$ cat config.mk
export PLATFORM = asap7
export DESIGN_NAME = fork_n_avlstrm
export DESIGN_NICKNAME = d
export VERILOG_FILES = /design/src/rtl/fork_n_avlstrm.sv
export SDC_FILE = /design/constraint.sdc
export NUM_CORES = 1
export LEC_CHECK = 0
export BUFFER_PORTS_ARGS = -buffer_cell BUFx2_ASAP7_75t_R
export CORE_AREA = 0.8 0.8 41.9 42.1
export CORNER = BC
export CTS_CLUSTER_DIAMETER = 25
export DETAILED_ROUTE_END_ITERATION = 16
export DIE_AREA = 0 0 42.7 42.9
export GPL_ROUTABILITY_DRIVEN = 0
export RECOVER_POWER = 50
export SYNTH_ARGS = -nofsm -noshare
export SYNTH_HDL_FRONTEND = slang
export SYNTH_SLANG_ARGS = --single-unit
$ cat constraint.sdc
# times in ps, capacitances in fF
create_clock -name Clk -period 380 [get_ports Clk]
set_input_delay 0 -clock Clk [delete_from_list [all_inputs] [get_ports Clk]]
set_output_delay 0 -clock Clk [all_outputs]
set_load 1 [all_outputs]
$ cat src/rtl/fork_n_avlstrm.sv
// fork_n_avlstrm: one-to-N packet fork for an Avalon-ST style stream.
// Each packet is steered whole to the channel named by in_sel on its SOP beat.
// One output register stage sits between input and outputs; the data, sop,
// eop and empty outputs are shared by all channels, and out_valid is one-hot
// (or zero) to mark the owning channel.
//
// Ports
//   Clk, Rst_n        sole clock, asynchronous active-low reset
//   in_*              input beat (data/valid/ready/sop/eop/empty/sel)
//   out_*             shared output beat, per-channel valid/ready
//   stats_pkt         per-channel delivered packets, 32 bits per channel
//   stats_drop        packets dropped for out-of-range select
//   stats_err         orphan (non-SOP while idle) beats
//
// state   | meaning
// --------+-------------------------------------------------------------
// ST_IDLE | between packets; next SOP beat picks the destination
// ST_FWD  | inside a packet, beats go to cur_dest
// ST_DROP | inside an out-of-range packet, beats are consumed and discarded
module fork_n_avlstrm #(
  parameter int WIDTH    = 512,
  parameter int NUM_OUT  = 4,
  parameter int SEL_W    = 8,
  parameter int DROP_OOR = 1
) (
  input  logic                   Clk,
  input  logic                   Rst_n,
  input  logic [WIDTH-1:0]       in_data,
  input  logic                   in_valid,
  output logic                   in_ready,
  input  logic                   in_sop,
  input  logic                   in_eop,
  input  logic [5:0]             in_empty,
  input  logic [SEL_W-1:0]       in_sel,
  output logic [WIDTH-1:0]       out_data,
  output logic                   out_sop,
  output logic                   out_eop,
  output logic [5:0]             out_empty,
  output logic [NUM_OUT-1:0]     out_valid,
  input  logic [NUM_OUT-1:0]     out_ready,
  output logic [NUM_OUT*32-1:0]  stats_pkt,
  output logic [31:0]            stats_drop,
  output logic [31:0]            stats_err
);

  localparam int DW = (NUM_OUT > 1) ? $clog2(NUM_OUT) : 1;

  typedef enum logic [1:0] {ST_IDLE, ST_FWD, ST_DROP} state_t;

  state_t          state, state_nx;
  logic            held_valid;
  logic [DW-1:0]   held_dest;
  logic [DW-1:0]   cur_dest;
  logic            held_pop;
  logic            fire;
  logic            sel_ok;
  logic            sop_fwd;
  logic [DW-1:0]   sel_dest;
  logic            beat_fwd;
  logic [DW-1:0]   beat_dest;
  logic            cnt_drop;
  logic            cnt_err;
  logic [31:0]     pkt_cnt [NUM_OUT];

  // The held beat leaves when its own channel is ready; only then (or when the
  // register is empty) can a new beat be taken. Forced low during reset.
  assign held_pop = held_valid && out_ready[held_dest];
  assign in_ready = Rst_n && (!held_valid || out_ready[held_dest]);
  assign fire     = in_valid && in_ready;

  // Out-of-range selects fold onto the last channel when they are not dropped.
  assign sel_ok   = 32'(in_sel) < NUM_OUT;
  assign sop_fwd  = sel_ok || (DROP_OOR == 0);
  assign sel_dest = sel_ok ? in_sel[DW-1:0] : DW'(NUM_OUT - 1);

  always_ff @(posedge Clk or negedge Rst_n) begin
    if (!Rst_n) state <= ST_IDLE;
    else        state <= state_nx;
  end

  // An SOP beat always restarts packet tracking, whatever the current state,
  // so a missing EOP ends the previous packet implicitly.
  always_comb begin
    state_nx = state;
    if (fire) begin
      if (in_sop) begin
        if (in_eop)       state_nx = ST_IDLE;
        else if (sop_fwd) state_nx = ST_FWD;
        else              state_nx = ST_DROP;
      end else if (in_eop) begin
        state_nx = ST_IDLE;
      end
    end
  end

  always_comb begin
    beat_fwd  = 1'b0;
    beat_dest = cur_dest;
    cnt_drop  = 1'b0;
    cnt_err   = 1'b0;
    if (fire) begin
      if (in_sop) begin
        if (sop_fwd) begin
          beat_fwd  = 1'b1;
          beat_dest = sel_dest;
        end else begin
          cnt_drop  = 1'b1;
        end
      end else begin
        case (state)
          ST_FWD:  beat_fwd = 1'b1;
          ST_IDLE: cnt_err  = 1'b1;
          default: ;
        endcase
      end
    end
  end

  always_ff @(posedge Clk or negedge Rst_n) begin
    if (!Rst_n) begin
      cur_dest <= '0;
    end else if (fire && in_sop && sop_fwd) begin
      cur_dest <= sel_dest;
    end
  end

  always_ff @(posedge Clk or negedge Rst_n) begin
    if (!Rst_n) begin
      held_valid <= 1'b0;
      held_dest  <= '0;
      out_data   <= '0;
      out_sop    <= 1'b0;
      out_eop    <= 1'b0;
      out_empty  <= '0;
    end else if (fire) begin
      held_valid <= beat_fwd;
      if (beat_fwd) begin
        held_dest <= beat_dest;
        out_data  <= in_data;
        out_sop   <= in_sop;
        out_eop   <= in_eop;
        out_empty <= in_empty;
      end
    end else if (held_pop) begin
      held_valid <= 1'b0;
    end
  end

  always_comb begin
    out_valid = '0;
    if (held_valid) out_valid[held_dest] = 1'b1;
  end

  // Packets are counted as delivered on the output-side EOP handshake, so an
  // implicitly ended packet (no EOP) never counts.
  always_ff @(posedge Clk or negedge Rst_n) begin
    if (!Rst_n) begin
      for (int i = 0; i < NUM_OUT; i++) pkt_cnt[i] <= '0;
      stats_drop <= '0;
      stats_err  <= '0;
    end else begin
      if (held_pop && out_eop) pkt_cnt[held_dest] <= pkt_cnt[held_dest] + 32'd1;
      if (cnt_drop) stats_drop <= stats_drop + 32'd1;
      if (cnt_err)  stats_err  <= stats_err + 32'd1;
    end
  end

  for (genvar g = 0; g < NUM_OUT; g++) begin : g_stats
    assign stats_pkt[32*g +: 32] = pkt_cnt[g];
  end

endmodule

# [After elaboration in Yosys (flattened, before gate mapping)]
# Cells that the tools add are included.
[classes] add_sub_neg=3 n_mul=0 div_mod_pow=0 magnitude_cmp=5 eq_ne=1 shift=0 muxes=30 n_bitwise=1 n_reduce_logical=15
[op_table] op="$bwmux 128" count=1
[op_table] op="$add 32x1->32 const B" count=3
[op_table] op="$mux 32" count=3
[op_table] op="$bmux 32 s2" count=1
[op_table] op="$demux 32 s2" count=1
[op_table] op="$mux 1" count=14
[op_table] op="$mux 2" count=7
[op_table] op="$logic_and 1x1->1" count=8
[op_table] op="$lt 8x3->1 const B" count=1
[op_table] op="$mux 4" count=1
[op_table] op="$reduce_and 2->1" count=2
[op_table] op="$reduce_bool 2->1" count=2
[op_table] op="$ge 3x3->1 const B" count=1
[op_table] op="$lt 2x3->1 const B" count=1
[op_table] op="$lt 3x1->1 const B" count=1
[op_table] op="$not 2->3" count=1
[op_table] op="$bmux 1 s2" count=1
[op_table] op="$demux 1 s2" count=1
[op_table] op="$eq 2x1->1 const B" count=1
[op_table] op="$ge 2x1->1 const B" count=1
[op_table] op="$logic_not 2->1" count=1
[op_table] op="$logic_not 1->1" count=1
[op_table] op="$logic_or 1x1->1" count=1
[totals] regBits=719 latchBits=0 mem_bits_rw=0 rom_bits=0 input_bits=535 output_inout_bits=717 wordCells=69 memories=0

# [Depth between registers and ports, before layout]
# Gate-level depths: netlist of the first run.
[logic_depth] word_depth=7 depth_mapped=11 mapped_depth_nobuf=7

# [Least setup slack after synthesis of the first run]
# OpenSTA, ideal clock, no wires.
[synth_timing] path_type="reg-to-reg" startpoint="reg stats_drop[2]" endpoint="reg stats_drop[22]" setup_time_ps=15.2 arrival_ps=266.4 required_ps=364.8 slack_ps=98.4 path_stages_with_launch=10 n_path_buf=2 synth_period_minus_slack_ps=281.6 path_cell_list="DFFASRHQNx1 OR3x1 OR4x1 OR3x1 OR5x1 BUFx3 OR4x1 BUFx6f OR5x1 XNOR2x1"
[synth_via] elab_chain_len=1
[synth_lines] element="start: declaration" line_no="42" text="output logic [31:0] stats_drop,"
[synth_lines] element="start signal: assignment" line_no="163" text="if (cnt_drop) stats_drop <= stats_drop + 32'd1;"
[synth_lines] element="$add 32x1->32" line_no="163"
# Every way passes these cells.
# A chain may end at the register's enable or synchronous reset.

# [Worst setup path after layout of the first run]
[layout_timing] startpoint="reg held_dest[1]" endpoint="reg pkt_cnt (netlist bit stats_pkt[54])"
[layout_via] elab_chain_len=6 elab_cells_between_ends=15 cone_classes="1 x add/sub; 2 x order compare; 8 x mux; 1 x bitwise; 3 x reduce/logical"
[layout_lines] element="start: declaration" line_no="52" text="logic [DW-1:0] held_dest;"
[layout_lines] element="start signal: assignment" line_no="138" text="held_dest <= beat_dest;"
[layout_lines] element="$not 2->3 (implied by the code)" line_no="162" text="if (held_pop && out_eop) pkt_cnt[held_dest] <= pkt_cnt[held_dest] + 32'd1;"
[layout_lines] element="$bmux 32 s2, or another cell as far along" line_no="162"
[layout_lines] element="$mux 32 (implied by the code) / $logic_and 1x1->1 (equally long branches)" line_no="162"
[layout_lines] element="$mux 32 (implied by the code)" line_no="162"
[layout_lines] element="$add 32x1->32 / $demux 32 s2 (equally long branches)" line_no="162"
[layout_lines] element="$bwmux 128" line_no="162"
[layout_lines] element="end signal: indexed assignment" line_no="162"
[layout_lines] element="end: declaration" line_no="63" text="logic [31:0] pkt_cnt [NUM_OUT];"
# Several ways; a longest one is shown, not always the timed one. The select of a mux whose other input is x is not followed.

==> reports/results.txt, run 1 <==
largest net degree at the start of global routing - 116
Mapped Area - 491 µm²
CP required - 455 ps
Hold Slack - -12.5 ps
count of final setup violators - 0
status - finished, violations left
Worst path max stage delay - 71 ps
Layout area overhead - 67.4%
CORE AREA - 0.00168 mm²
Initial Util - 0.292
Pre-Repair DR Iteration Count - 4
worst slack, placed - 33.1 ps
die width - 42.7 µm
Comb pwr share - 0.369
clock sink count - 719
critical path, cell by cell - INVx2 > BUFx6f > OA211x2 > OA222x2 > AND3x1 > BUFx3 > AND3x1 > OA22x2 > AO21x1 > BUFx2
final core utilization - 0.488
DRT iter0 DRCs - 1298
critical path type - reg2reg
clk root buf - BUFx8
share of cells above drive strength 1 - 0.595
synth warn - 1
crit start category - flop
Slew @ Worst Pin - 451 ps
global-route wire length before repair - 25.2 mm
number of buffers created by CTS - 41
post-cts resize count - 0
post-synthesis average cell area - 0.144 µm²
Max Slew Vio Count - 242
Adder-Cell Fraction of Synth Area - 0
hold wc startpoint - in_data[340]
CTS tree - built
area leader, netlist - DFFASRHQNx1
max cap viols - 2
DRC Markers - 0
sw frac - 0.331
fillers - 7264
Clock Path Buffers - 3
Clock Latency Late Sink - 83 ps
clock-pin slew on the worst setup and hold paths - 25 ps
crit path time final - 368 ps
drt wl/cell - 2.44 µm
ANT nets after route - 0
via density per instance - 6.34
worst rel slew slack - -0.410
diode count - 0
row cnt - 152
total grt overflow - 0
clock power share - 0.274
Compound-Gate Fraction of Synth Area - 0.165
Final Cycle Share - 0.968
PwrDens - 10000 mW/mm²
die height - 42.9 µm
flops & latches, synth - 719
unrepaired setup endpoints after global routing - no
largest family of logic cells by synthesized area - simple AND/OR/NAND/NOR gates
vias - 52300
P_int - 5.52 mW
htree depth - 2
Worst setup EP type - flop
CP delay by family, top - compound AO/OA/AOI/OAI gates
net total in the final layout - 8378
simple-gate share of the synthesized area - 0.165
hpwl dp - 13.2 mm
CP most frequent cell - AND3x1
Reg power frac - 0.357
CP bufs+invs - 4
Worst Hold Class - in2reg
CP max-delay cell - OA211x2
fmax - 2720 MHz
I/O Buffers - 1251
worst path arrival time - 442 ps
Setup crit start - held_dest[1]
P_leak - 458 nW
number of global-route vias before repair - 41200
final worst slack - 12.3 ps
Final TNS setup - 0 ps
Synth area leaders - DFFASRHQNx1, AO21x1, AND2x2
failing checks - negative hold slack, max-capacitance violations, max-slew violations
proportion of synthesized chip area in sequential cells - 0.555
synthesized instance count - 3408
reg-to-reg critical path startpoint - held_dest[1]
die area - 0.00183 mm²
I/O pin count - 1252
xor/xnor cell area share of the yosys netlist - 0.0228
Cell variety after synth - 41
gr usage total - 0.112
worst vdd ir - 0.00432 V
Post-Route WL - 20.1 mm
Max FO, Critical Path - 45
sw power - 2.73 mW
final hold violation count - 302
Worst Skew - 11.9 ps
post-synth top area share - 0.555
power by group through the flow:
stage | Sequential (mW) | Combinational, mW | Clock [mW]
global placement | 2.97 | 2.24 | 0
finish | 2.94 | 3.04 | 2.27
global route | 2.96 | 3.16 | 2.35
CTS | 2.93 | 2.59 | 2.28
floorplan | 2.95 | 1.31 | 0
detailed placement | 2.98 | 2.24 | 0
cells in the final DEF, fill, tap and decap left out, types with 3 or more instances in the layout:
master,n
BUFx2,3786
INVx1,725
DFFASRHQNx1,719
TIEHIx1,719
AO21x1,652
AND2x2,575
NOR2x1,147
XNOR2x2,57
NAND2x1,54
BUFx3,42
AO211x2,38
BUFx16f,37
OR3x1,35
BUFx6f,31
OR4x1,29
OA211x2,25
AND3x1,19
AOI211x1,19
OR2x2,18
OA21x2,16
BUFx8,15
OR5x1,13
AO22x1,10
OAI21x1,8
AOI22x1,8
XNOR2x1,7
AND5x1,7
OA222x2,6
AOI21x1,5
AND4x2,5
OA22x2,5
BUFx12,5
AND4x1,4
XOR2x2,4
NAND3x1,3
INVx3,3
metrics by stage:
step | hold WS [ps] | std cells | power [mW] | area (µm²)
after floorplan | -16.9 | 4126 | 4.26 | 523
after global placement | 6.22 | 5653 | 5.21 | 620
after detailed placement | 7.20 | 5653 | 5.22 | 620
after CTS | -66.9 | 6874 | 7.80 | 722
after global routing | -15.9 | 8254 | 8.47 | 822
final | -12.5 | 8254 | 8.25 | 822
kinds of logic (layout without fill, tap and decap cells):
kind of cell              count (synthesis)  in the layout
DFF                                     719            719
xor gates and xnor gates                 69             69
buffers and inverters                   909           4656
other                                     1            719
AOI/OAI and AO/OA                       800            800
and+or+nand+nor                         910            910
cell usage after synthesis, drive strengths merged:
master	n
OA21	16
AND5	7
XNOR2	64
NAND3	3
AO22	10
NAND2	54
AO222	2
AO211	38
AO21	653
OR5	13
OA33	1
AOI22	8
AO31	1
BUF	182
AND4	9
NOR3	1
TIEHI	1
OR4	29
AND2	575
XOR2	5
OA31	2
AND3	19
NOR2	147
OR2	18
OAI21	8
OAI22	1
AOI211	19
AOI21	5
OA22	5
OA222	6
DFFASRHQN	719
OA211	25
OR3	35
INV	727
layer usage:
metal,vias to the layer above,global-route usage,routed length [µm]
M1,18600,-,-
M2,27500,0.233,5780
M3,5095,0.207,9470
M4,1063,0.0681,3540
M5,30,0.0478,1320
M6,4,0,30
M7,-,0,6
final timing paths:
check	to	slack, ps	cells after the start
setup / recovery	stats_pkt[54]	12	10
hold / removal	out_data[340]	-13	7
setup reg to reg	stats_pkt[54]	12	10
hold reg to reg	out_sop	38	1
max in group asynchronous	out_data[488]	53	9
min in group asynchronous	out_data[255]	41	7
final cells by class:
class | instances | area, µm² | share of cell area
multi-input combinational | 1779 | 173 | 0.211
tap | 381 | 11.1 | 0.0135
tie | 719 | 31.4 | 0.0383
inverter | 727 | 31.8 | 0.0387
sequential | 719 | 273 | 0.332
clock inverter | 12 | 1.91 | 0.00232
clock buffer | 61 | 15.7 | 0.0191
timing repair buffer | 3856 | 284 | 0.346
worst min-delay path, delay by kind of cell:
| kind | cells | cell delay (ps) |
|---|---|---|
| and+or+nand+nor | 1 | 13 |
| AOI/OAI and AO/OA | 1 | 12 |
| buffers and inverters | 5 | 59 |
flip-flops by register name (all words and copies together) (netlist names):
name and count:
out_empty 6, state 2, stats_drop 32, held_dest 2, out_data 512, held_valid 1, stats_pkt 128, out_sop 1
stats_err 32, cur_dest 2, out_eop 1
what timing repair did:
item,in CTS,in global routing
setup buffers,0,2
endpoints found under the setup margin,0,58
hold buffers,1148,1377
hold endpoints to repair,961,631
Note: power is estimated with default switching activity, not from simulation.
==> inputs of run 2 (changes only) <==
--- a/config.mk
+++ b/config.mk
@@ -12,6 +12,7 @@
 export DETAILED_ROUTE_END_ITERATION = 16
 export DIE_AREA = 0 0 42.7 42.9
 export GPL_ROUTABILITY_DRIVEN = 0
+export MAX_ROUTING_LAYER = M5
 export RECOVER_POWER = 50
 export SYNTH_ARGS = -nofsm -noshare
 export SYNTH_HDL_FRONTEND = slang
==> reports/results.txt, run 2 (same netlist as run 1, synthesis figures left out) <==
status - finished, violations left
failing checks - negative hold slack, max-capacitance violations, max-slew violations
CP most frequent cell - AND3x1
crit start category - flop
Hold Slack - -10.3 ps
P_leak - 459 nW
htree depth - 2
worst vdd ir - 0.00484 V
ANT nets after route - 0
post-cts resize count - 0
diode count - 0
Slew @ Worst Pin - 547 ps
Clock Latency Late Sink - 82 ps
number of global-route vias before repair - 40400
DRT iter0 DRCs - 1249
critical path, cell by cell - INVx2 > BUFx6f > OA211x2 > OA222x2 > AND3x1 > BUFx3 > AND3x1 > AOI21x1 > AO21x1
Clock Path Buffers - 3
via density per instance - 6.28
die width - 42.7 µm
count of final setup violators - 0
share of cells above drive strength 1 - 0.595
critical path type - reg2reg
Inst Count DP - 5649
unrepaired setup endpoints after global routing - no
most common cell after layout, fill and taps aside - BUFx2
number of buffers created by CTS - 41
PwrDens - 10100 mW/mm²
CP bufs+invs - 3
worst rel slew slack - -0.709
I/O pin count - 1252
Pwr Total - 8.27 mW
post-route insts no fill - 8246
Worst Hold Class - in2reg
max cap viols - 3
global-route wire length before repair - 25.0 mm
Final Cycle Share - 0.957
Initial Util - 0.292
max reg flops - 512
CTS tree - built
die height - 42.9 µm
clock-pin slew on the worst setup and hold paths - 17 ps
Max FO, Critical Path - 45
Worst setup EP type - flop
crit path time final - 364 ps
most frequent cells in the layout - BUFx2, INVx1, DFFASRHQNx1, TIEHIx1, AO21x1
Worst Skew - 11.0 ps
worst path arrival time - 423 ps
row cnt - 152
CP max-delay cell - OA211x2
die area - 0.00183 mm²
clock sink count - 719
Reg with most FFs - out_data
vias - 51800
total grt overflow - 0
Post-Route WL - 19.9 mm
Pre-Repair DR Iteration Count - 4
largest net degree at the start of global routing - 119
Layout area overhead - 67.2%
drt wl/cell - 2.42 µm
fillers - 7207
Worst path max stage delay - 73 ps
clk root buf - BUFx8
CP required - 439 ps
DRC Markers - 0
cell area after layout - 821 µm²
net total in the final layout - 8369
final hold violation count - 309
CORE AREA - 0.00168 mm²
hpwl dp - 13.0 mm
I/O Buffers - 1251
Cell Area, Placed - 620 µm²
CP delay by family, top - compound AO/OA/AOI/OAI gates
Max Slew Vio Count - 335
gr usage total - 0.145
Final TNS setup - 0 ps
fmax - 2750 MHz
==> run 2: cell types whose count changed in the layout (fill, tap and decap cells not counted), moves of 2 or more <==
cell    previous run  this run
BUFx8             15        11
BUFx24             0         2
INVx5              2         6
BUFx3             42        36
BUFx12             5         8
BUFx6f            31        26
==> run 2: final timing paths <==
| path | startpoint | endpoint | slack [ps] | cells past startpoint |
|---|---|---|---|---|
| worst max-delay path | held_dest[1] | stats_pkt[85] | 16 | 9 |
| worst min-delay path | in_data[72] | out_data[72] | -10 | 7 |
| worst max register to register | held_dest[1] | stats_pkt[85] | 16 | 9 |
| worst min register to register | out_sop | out_sop | 39 | 1 |
| max in group asynchronous | Rst_n | stats_pkt[41] | 127 | 6 |
| min in group asynchronous | Rst_n | stats_drop[29] | 11 | 5 |
==> run 2: worst reg2reg max path, delay by kind of cell, from the launching register on <==
family | cells | stage delay, ps
AND/OR/NAND/NOR | 2 | 43
flip-flops | 1 | 59
AO/OA/AOI/OAI | 4 | 191
buffers and inverters | 3 | 52
==> run 2: area by class of cell <==
cell class                 instances  area (µm²)  area share
timing repair buffer            3847         284       0.345
inverter                         727        31.8      0.0387
tie                              719        31.4      0.0383
multi-input combinational       1779         173       0.211
sequential                       719         273       0.332
tap                              381        11.1      0.0135
clock inverter                    15        1.97     0.00240
clock buffer                      59        15.6      0.0190
==> run 2: metrics by stage <==
stage | setup slack [ps] | util
floorplan | 98.4 | -
global placement | 52.9 | 0.368
detailed placement | 48.0 | 0.368
CTS | 19.6 | 0.428
global route | 5.44 | 0.488
finish | 16.2 | 0.488
==> run 2: layer usage <==
layer	GRT usage	vias to the layer above	share of wire	routed length, µm
M5	0.0436	0	0.054	1080
M2	0.230	27100	0.30	5920
M1	-	18600	-	-
M3	0.209	5059	0.48	9530
M6	-	0	0	0
M4	0.0689	984	0.17	3400
M7	-	-	0	0
==> run 2: timing repair <==
action                     4_1_cts  5_1_grt
hold endpoints to repair       990      663
setup endpoints to repair        0        1
hold buffers                  1146     1376
setup buffers                    0        1
==> run 2: report_power, final <==
part	switching (mW)	internal [mW]	leakage [nW]
Clock	1.09	1.19	16.7
Sequential	0.199	2.75	79.8
Combinational	1.44	1.61	363
Total	2.73	5.54	459
==> inputs of run 3 (changes only) <==
--- a/config.mk
+++ b/config.mk
@@ -6,11 +6,11 @@
 export NUM_CORES = 1
 export LEC_CHECK = 0
 export BUFFER_PORTS_ARGS = -buffer_cell BUFx2_ASAP7_75t_R
-export CORE_AREA = 0.8 0.8 41.9 42.1
+export CORE_AREA = 0.8 0.8 41.6 41.8
 export CORNER = BC
 export CTS_CLUSTER_DIAMETER = 25
 export DETAILED_ROUTE_END_ITERATION = 16
-export DIE_AREA = 0 0 42.7 42.9
+export DIE_AREA = 0 0 42.4 42.6
 export GPL_ROUTABILITY_DRIVEN = 0
 export MAX_ROUTING_LAYER = M5
 export RECOVER_POWER = 50
==> reports/results.txt, run 3 (same netlist as run 1, synthesis figures left out) <==
die width - 42.4 µm
final worst slack - 19.2 ps
critical path type - reg2reg
final hold violation count - 320
P_int - 5.60 mW
sw frac - 0.332
ANT nets after route - 0
worst rel slew slack - -0.352
FF-to-FF path depth - 11
Post-Route WL - 20.1 mm
Max FO, Critical Path - 75
CP bufs+invs - 5
Worst Hold Class - in2reg
critical path, cell by cell - INVx2 > OA211x2 > OA21x2 > OR3x1 > AOI21x1 > BUFx3 > BUFx6f > AND2x2 > BUFx2 > AO21x1 > BUFx2
max cap viols - 3
CP required - 444 ps
area of the multi-input gates - 173 µm²
WL M4 - 3.57 mm
Clock Latency Late Sink - 85 ps
clock sink count - 719
Worst Skew - 13.8 ps
count of final setup violators - 0
Reg power frac - 0.352
number of global-route vias before repair - 40600
worst path arrival time - 425 ps
I/O Buffers - 1251
hold wc startpoint - in_data[10]
worst setup path endpoint - out_data[363]
Final Cycle Share - 0.950
global-route wire length before repair - 24.8 mm
DR WL M3 - 9.52 mm
CP most frequent cell - BUFx2
CORE AREA - 0.00166 mm²
PwrDens - 10200 mW/mm²
gr usage total - 0.146
worst slack, placed - 32.5 ps
Clock Path Buffers - 3
post-cts resize count - 0
die area - 0.00181 mm²
FF/Latch Area - 273 µm²
CP max-delay cell - DFFASRHQNx1
Initial Util - 0.296
status - finished, violations left
Max Slew Vio Count - 363
Pre-Repair DR Iteration Count - 4
P_leak - 459 nW
Levels on crit path - 11
Layout area overhead - 67.4%
most common cell after layout, fill and taps aside - BUFx2
net total in the final layout - 8364
DRT iter0 DRCs - 1265
reg-to-reg critical path startpoint - held_dest[1]
most frequent cells in the layout - BUFx2, INVx1, DFFASRHQNx1, TIEHIx1, AO21x1
Comb pwr share - 0.364
Worst setup EP type - flop
R2R Path End - out_data[363]
via density per instance - 6.33
vias - 52200
clock power share - 0.283
sw power - 2.78 mW
I/O pin count - 1252
clk root buf - BUFx8
Setup crit start - held_dest[1]
Hold Slack - -10.6 ps
unrepaired setup endpoints after global routing - no
hpwl dp - 13.1 mm
crit start category - flop
diode count - 0
DRC Markers - 0
die height - 42.6 µm
Max Used Layer - M5
cell area after layout - 822 µm²
clock-pin slew on the worst setup and hold paths - 18 ps
fillers - 7091
failing checks - negative hold slack, max-capacitance violations, max-slew violations
worst vdd ir - 0.00447 V
Reg with most FFs - out_data
largest net degree at the start of global routing - 104
WL M2 - 5.81 mm
CP delay by family, top - buffers and inverters
crit path time final - 361 ps
Pwr Total - 8.37 mW
Slew @ Worst Pin - 433 ps
number of buffers created by CTS - 42
max reg flops - 512
total grt overflow - 0
R2R Setup Slk - 19 ps
htree depth - 2
row cnt - 151
fmax - 2770 MHz
share of cells above drive strength 1 - 0.595
Cell Area, Placed - 619 µm²
Worst path max stage delay - 61 ps
drt wl/cell - 2.43 µm
Final TNS setup - 0 ps
CTS tree - built
## run 3: metal layers
metal | up-vias | GRT usage
M4 | 1041 | 0.0759
M5 | 0 | 0.0451
M1 | 18600 | -
M3 | 5158 | 0.209
M7 | - | -
M2 | 27400 | 0.226
M6 | 0 | -
## run 3: worst min path at each step
stage	endpoint	slack (ps)	cells past startpoint
floorplan	cur_dest[0]	-17	0
global placement	stats_drop[29]	6	1
detailed placement	stats_drop[29]	6	1
CTS	out_data[219]	-66	3
global route	out_data[271]	-15	7
finish	out_data[10]	-11	7
## run 3: repair_timing
action / CTS / global route
endpoints found under the setup margin: 0 / 7
hold buffers: 1147 / 1374
hold endpoints to repair: 1064 / 607
setup buffers: 0 / 1
## run 3: layout make-up
cell class / instances / area share
well taps: 378 / 0.0134
multi-input cells: 1779 / 0.211
clock inverters: 18 / 0.00385
clock buffers: 59 / 0.0196
repair buffers: 3841 / 0.344
tie cells: 719 / 0.0382
inverters: 727 / 0.0387
flip-flops and latches: 719 / 0.331
## run 3: power groups by stage
stage / clock [mW] / sequential [mW] / combinational [mW]
6_report: 2.37 / 2.95 / 3.05
5_1_grt: 2.46 / 2.96 / 3.16
3_3_place_gp: 0 / 2.98 / 2.22
3_5_place_dp: 0 / 2.98 / 2.22
2_1_floorplan: 0 / 2.95 / 1.31
4_1_cts: 2.38 / 2.93 / 2.58
## run 3: stage by stage
stage / hold WS (ps) / cells / utilization
finish: -10.6 / 8240 / 0.495
detailed placement: 6.35 / 5641 / 0.373
floorplan: -16.9 / 4126 / -
global route: -15.0 / 8240 / 0.495
global placement: 5.68 / 5641 / 0.373
CTS: -66.0 / 6865 / 0.435
## run 3: worst register-to-register path, stage by stage, from the launching register on
cell         delay, ps
DFFASRHQNx1         61
INVx2               12
OA211x2             30
OA21x2              24
OR3x1               31
AOI21x1             18
BUFx3               23
BUFx6f              29
AND2x2              71
BUFx2               14
AO21x1              12
BUFx2               14
